`src/rtl/uart_rx_fifo.sv`:
```
// rtl/uart_rx_fifo.sv - UART receive byte FIFO with CPU register window and level interrupt
module uart_rx_fifo #(
    parameter int DEPTH = 16,
    parameter int AW    = 4
) (
    input  logic        clk,
    input  logic        reset,
    input  logic        rx_valid,
    input  logic [7:0]  rx_data,
    output logic        rx_ack,
    input  logic        sys_select,
    input  logic        sys_rd,
    input  logic [3:0]  sys_we,
    input  logic [1:0]  sys_addr,
    input  logic [31:0] sys_wdata,
    output logic [31:0] sys_rdata,
    output logic        interrupt
);

    localparam logic [0:0]  IDLE     = 1'b0;
    localparam logic [0:0]  ACK      = 1'b1;
    localparam logic [AW:0] FULL_CNT = (AW + 1)'(DEPTH);

    logic [7:0]    mem [DEPTH];
    logic [AW-1:0] wr_ptr;
    logic [AW-1:0] rd_ptr;
    logic [AW:0]   count;
    logic [0:0]    state;
    logic          overrun;
    logic          int_enable;
    logic [8:0]    threshold;

    logic          ctl_wr;
    logic          thr_wr;
    logic          flush;
    logic          ovr_clr;
    logic          full;
    logic          not_empty;
    logic          push;
    logic          pop;
    logic          store;
    logic          lost;
    logic [7:0]    head_byte;
    logic [8:0]    count9;
    logic [8:0]    eff_thr;
    logic          unused_bits;

    assign unused_bits = &{1'b0, sys_wdata[31:9], sys_we[3:1]};

    assign ctl_wr    = sys_select & sys_we[0] & (sys_addr == 2'd2);
    assign thr_wr    = sys_select & sys_we[0] & (sys_addr == 2'd3);
    assign flush     = ctl_wr & sys_wdata[0];
    assign ovr_clr   = ctl_wr & sys_wdata[1];

    assign full      = (count == FULL_CNT);
    assign not_empty = (count != '0);

    // rx_ack doubles as the push strobe; it is held low while reset is asserted
    // so an in-flight byte is neither acknowledged nor stored.
    assign rx_ack    = ~reset & (state == IDLE) & rx_valid & ~flush;
    assign push      = rx_ack;
    assign pop       = sys_select & sys_rd & (sys_addr == 2'd0) & not_empty & ~flush;

    // A simultaneous pop frees the head slot, so a push into a full FIFO still lands.
    assign store     = push & (~full | pop);
    assign lost      = push & full & ~pop;

    always_ff @(posedge clk or posedge reset) begin
        if (reset) begin
            state <= IDLE;
        end else if (state == IDLE) begin
            if (push) begin
                state <= ACK;
            end
        end else begin
            state <= IDLE;
        end
    end

    always_ff @(posedge clk or posedge reset) begin
        if (reset) begin
            wr_ptr <= '0;
            rd_ptr <= '0;
            count  <= '0;
        end else if (flush) begin
            wr_ptr <= '0;
            rd_ptr <= '0;
            count  <= '0;
        end else begin
            if (store) begin
                wr_ptr <= wr_ptr + AW'(1);
            end
            if (pop) begin
                rd_ptr <= rd_ptr + AW'(1);
            end
            case ({store, pop})
                2'b10:   count <= count + (AW + 1)'(1);
                2'b01:   count <= count - (AW + 1)'(1);
                default: count <= count;
            endcase
        end
    end

    always_ff @(posedge clk) begin
        if (store) begin
            mem[wr_ptr] <= rx_data;
        end
    end

    always_ff @(posedge clk or posedge reset) begin
        if (reset) begin
            overrun    <= 1'b0;
            int_enable <= 1'b0;
            threshold  <= 9'd1;
        end else begin
            if (lost) begin
                overrun <= 1'b1;
            end else if (ovr_clr) begin
                overrun <= 1'b0;
            end
            if (ctl_wr) begin
                int_enable <= sys_wdata[2];
            end
            if (thr_wr) begin
                threshold <= sys_wdata[8:0];
            end
        end
    end

    assign head_byte = not_empty ? mem[rd_ptr] : 8'h00;
    assign count9    = 9'(count);
    assign eff_thr   = (threshold == 9'd0) ? 9'd1 : threshold;
    assign interrupt = int_enable & ((count9 >= eff_thr) | overrun);

    always_comb begin
        sys_rdata = 32'h0;
        if (sys_select) begin
            case (sys_addr)
                2'd0:    sys_rdata = {23'b0, not_empty, head_byte};
                2'd1:    sys_rdata = {19'b0, count9, int_enable, overrun, full, not_empty};
                2'd2:    sys_rdata = 32'h0;
                default: sys_rdata = {23'b0, threshold};
            endcase
        end
    end

endmodule
```
`config.mk`:
```
export PLATFORM = asap7
export DESIGN_NAME = uart_rx_fifo
export DESIGN_NICKNAME = d
export VERILOG_FILES = /design/src/rtl/uart_rx_fifo.sv
export SDC_FILE = /design/constraint.sdc
export NUM_CORES = 1
export LEC_CHECK = 0
export BUFFER_PORTS_ARGS = -buffer_cell BUFx2_ASAP7_75t_R
export CORE_MARGIN = 0.75
export CORE_UTILIZATION = 61
export CORNER = TC
export CTS_BUF_LIST = BUFx4_ASAP7_75t_R
export DETAILED_ROUTE_END_ITERATION = 7
export MAX_ROUTING_LAYER = M5
export PLACE_DENSITY = 0.83
export SETUP_SLACK_MARGIN = 50.0
export SLEW_MARGIN = 20
export SYNTH_ARGS = -nofsm -noshare
export SYNTH_HDL_FRONTEND = slang
export SYNTH_SLANG_ARGS = --single-unit
```
`constraint.sdc`:
```
# times in ps, capacitances in fF
create_clock -name clk -period 500 [get_ports clk]
set_input_delay 75 -clock clk [delete_from_list [all_inputs] [get_ports clk]]
set_output_delay 75 -clock clk [all_outputs]
set_load 2 [all_outputs]
```
==> out/metrics.yaml <==
outcome: "completed"
grt-ovfl-total: 0
final_cell_mix: "NAND2x1, OA21x2, DFFHQNx1"
cts_root_buffer: "BUFx4"
cp-startpoint: "rd_ptr[0]"
cp_data_arrival_time_ps: 389
htree_levels: 4
grt_pass1_wl_mm: 3.51
hold_class: "in2async"
grt_max_degree: 28
cp_slowest_cell: "DFFASRHQNx1"
path_clk_slew_ps: 27
drtAntennaViolNets: 0
synth_seq_cells: 153
fp.dieW_um: 15.4
hold_buffers: 0
max_stage_delay_ps: 70
die_area_um2: 236
finalSetupTns_ps: 0
hold_ws_ps: 15.9
routed-via-count: 7900
rr_startpoint: "count[1]"
ys_warn_count: 1
fin_nets: 1015
finalWeightedCongestion: 0.646
rsz0062_at_grt: "true"
synth_cell_types: 37
cts_tree: "built"
crit_end: "sys_rdata[1]"
netlist_instances: 934
skew_ps: 5.26
place_hpwl_mm: 1.35
relSlewSlack: 0.509
period_share: 0.928
drtPass1Iterations: 4
drt-total-wl_mm: 2.30
cp-end-kind: "primary output"
grt_pass1_vias: 6999
via_per_inst: 7.33
syn_area_um2: 117
die_h_um: 15.4
avgRoutedWirePerCell_um: 2.13
clock.fmax_ghz: 2.15
drive_gt1_frac: 0.379
numCtsBuffers: 17
mostFrequentLayoutCell: "NAND2x1"
pin_count: 85
r2r_setup_slack_ps: 88
worstRegToRegCells: 6
finalSetupViolCount: 0
path_cells: "BUFx6f -> INVx1 -> BUFx3 -> OA211x2 -> OR3x1 -> AND3x1 -> OA21x2 -> OA21x2 -> BUFx3"
design.core.area_um2: 190
wl_m3_mm: 1.15
drv_slew: 0
cts_buffer_depth: 2
syn2layout_area_growth_pct: 6.48
start_util: 0.616
num_rows: 51
vdd_drop_max_mv: 3.91
synth_seq_area_share: 0.399
r2r-end: "mem[15][1]"
path_buf_inv: 4
crit_cells: 9
period_needed_ps: 464
insertion_delay_ps: 76
path_class: "reg2out"
path_max_fanout: 6
drtIter0Drc: 207
io_buffers: 35
start_kind: "register"
n_antenna_cell: 0
dr_wl_m4_um: 248
track_usage: 0.157
p_per_area_mw_per_mm2: 14500
timing_hold_violations_final: 0
p_leak_nw: 106
avgSynthCellArea_um2: 0.125
crit_required_ps: 425
clock-sinks: 153
worst_pin_slew_ps: 157
wirelength_m2_um: 846
path_delay_family: "buffers and inverters"
drv_cap: 0
drc: 0
sequential cells by signal (all words and copies together) (netlist names):
| register | count |
|---|---|
| rd_ptr | 4 |
| wr_ptr | 4 |
| threshold | 9 |
| mem | 128 |
| overrun | 1 |
| state | 1 |
| count | 5 |
| int_enable | 1 |
logic make-up after synthesis:
| kind of cell | after synthesis | share of synthesized area |
|---|---|---|
| xor+xnor | 9 | 0.0123 |
| simple gates | 326 | 0.249 |
| flops | 153 | 0.399 |
| compound gates | 254 | 0.231 |
| buf+inv | 188 | 0.105 |
| fa+ha+maj | 2 | 0.00286 |
| other cells | 2 | 0.000747 |
layer usage:
metal,vias to the layer above,track usage,part of all wire
M3,484,0.251,0.50
M7,-,-,0
M1,3071,-,-
M5,0,0.0278,0.024
M4,62,0.0313,0.11
M2,4283,0.277,0.37
M6,0,-,0
repair_timing:
item / CTS / global route
gates resized for setup: 28 / 10
setup buffers: 11 / 0
pin swaps: 8 / 14
endpoints found under the setup margin: 8 / 8
gates cloned: 7 / 2
cell type report:
class | instances | area (µm²)
Fill cell | 977 | 65.6
Sequential cell | 153 | 46.8
Multi-Input combinational cell | 591 | 58.0
Timing Repair Buffer | 63 | 6.85
Tie cell | 48 | 2.10
Clock buffer | 18 | 1.84
Tap cell | 102 | 2.97
Inverter | 89 | 3.94
Clock inverter | 14 | 2.23
worst register-to-register path, delay by kind of cell (launching register included):
family	cells	stage delay, ps
DFF	1	89
and+or+nand+nor	4	236
AOI/OAI and AO/OA	2	75
through the flow:
step,power (mW),setup WS [ps],cells,instance area [µm²],utilization
after floorplan,1.45,105,980,119,-
after global placement,1.50,66.2,1026,117,0.616
after detailed placement,1.50,62.3,1026,117,0.616
after CTS,1.79,36.9,1076,124,0.653
after global routing,1.86,27.1,1078,125,0.655
final,1.81,36.0,1078,125,0.655
worst min-delay path by stage:
stage | from | endpoint | slack, ps
2_1_floorplan | mem[10][0] | mem[10][0] | 64
3_3_place_gp | mem[10][0] | mem[10][0] | 65
3_5_place_dp | mem[10][0] | mem[10][0] | 65
5_1_grt | sys_wdata[7] | threshold[7] | 12
4_1_cts | reset | rd_ptr[0] | 15
6_report | reset | rd_ptr[0] | 16
synthesized netlist by cell type:
cell,count,share of area
AND4x1,4,0.0035
INVx1,88,0.033
FAx1,1,0.0017
BUFx4f,3,0.0030
AND5x1,1,0.0010
AO21x1,14,0.010
BUFx12f,1,0.0022
OR4x1,3,0.0026
AOI21x1,2,0.0020
TIEHIx1,1,0.00037
AND3x1,22,0.016
NAND2x1,206,0.15
DFFASRHQNx1,25,0.081
TIELOx1,1,0.00037
AO32x1,1,0.0010
DFFHQNx1,128,0.32
OA21x2,157,0.14
OR2x2,16,0.012
INVx2,1,0.00050
BUFx3,25,0.019
BUFx2,64,0.040
OAI21x1,3,0.0030
XOR2x2,1,0.0014
MAJx2,1,0.0011
NOR2x1,5,0.0037
OR5x1,4,0.0040
AO22x1,1,0.0011
AOI221x1,1,0.0017
OA222x2,1,0.0015
AND2x2,14,0.010
OR3x1,45,0.034
XNOR2x2,8,0.011
AND4x2,1,0.0010
BUFx6f,6,0.0075
NAND3x1,4,0.0055
NOR3x1,1,0.0014
OA211x2,74,0.074
power breakdown:
part / internal [mW] / switching (mW) / leakage [nW]
Sequential: 0.627 / 0.127 / 32.6
Combinational: 0.483 / 0.340 / 69.3
Clock: 0.0818 / 0.149 / 3.90
Power figures use the tool's default switching activity.
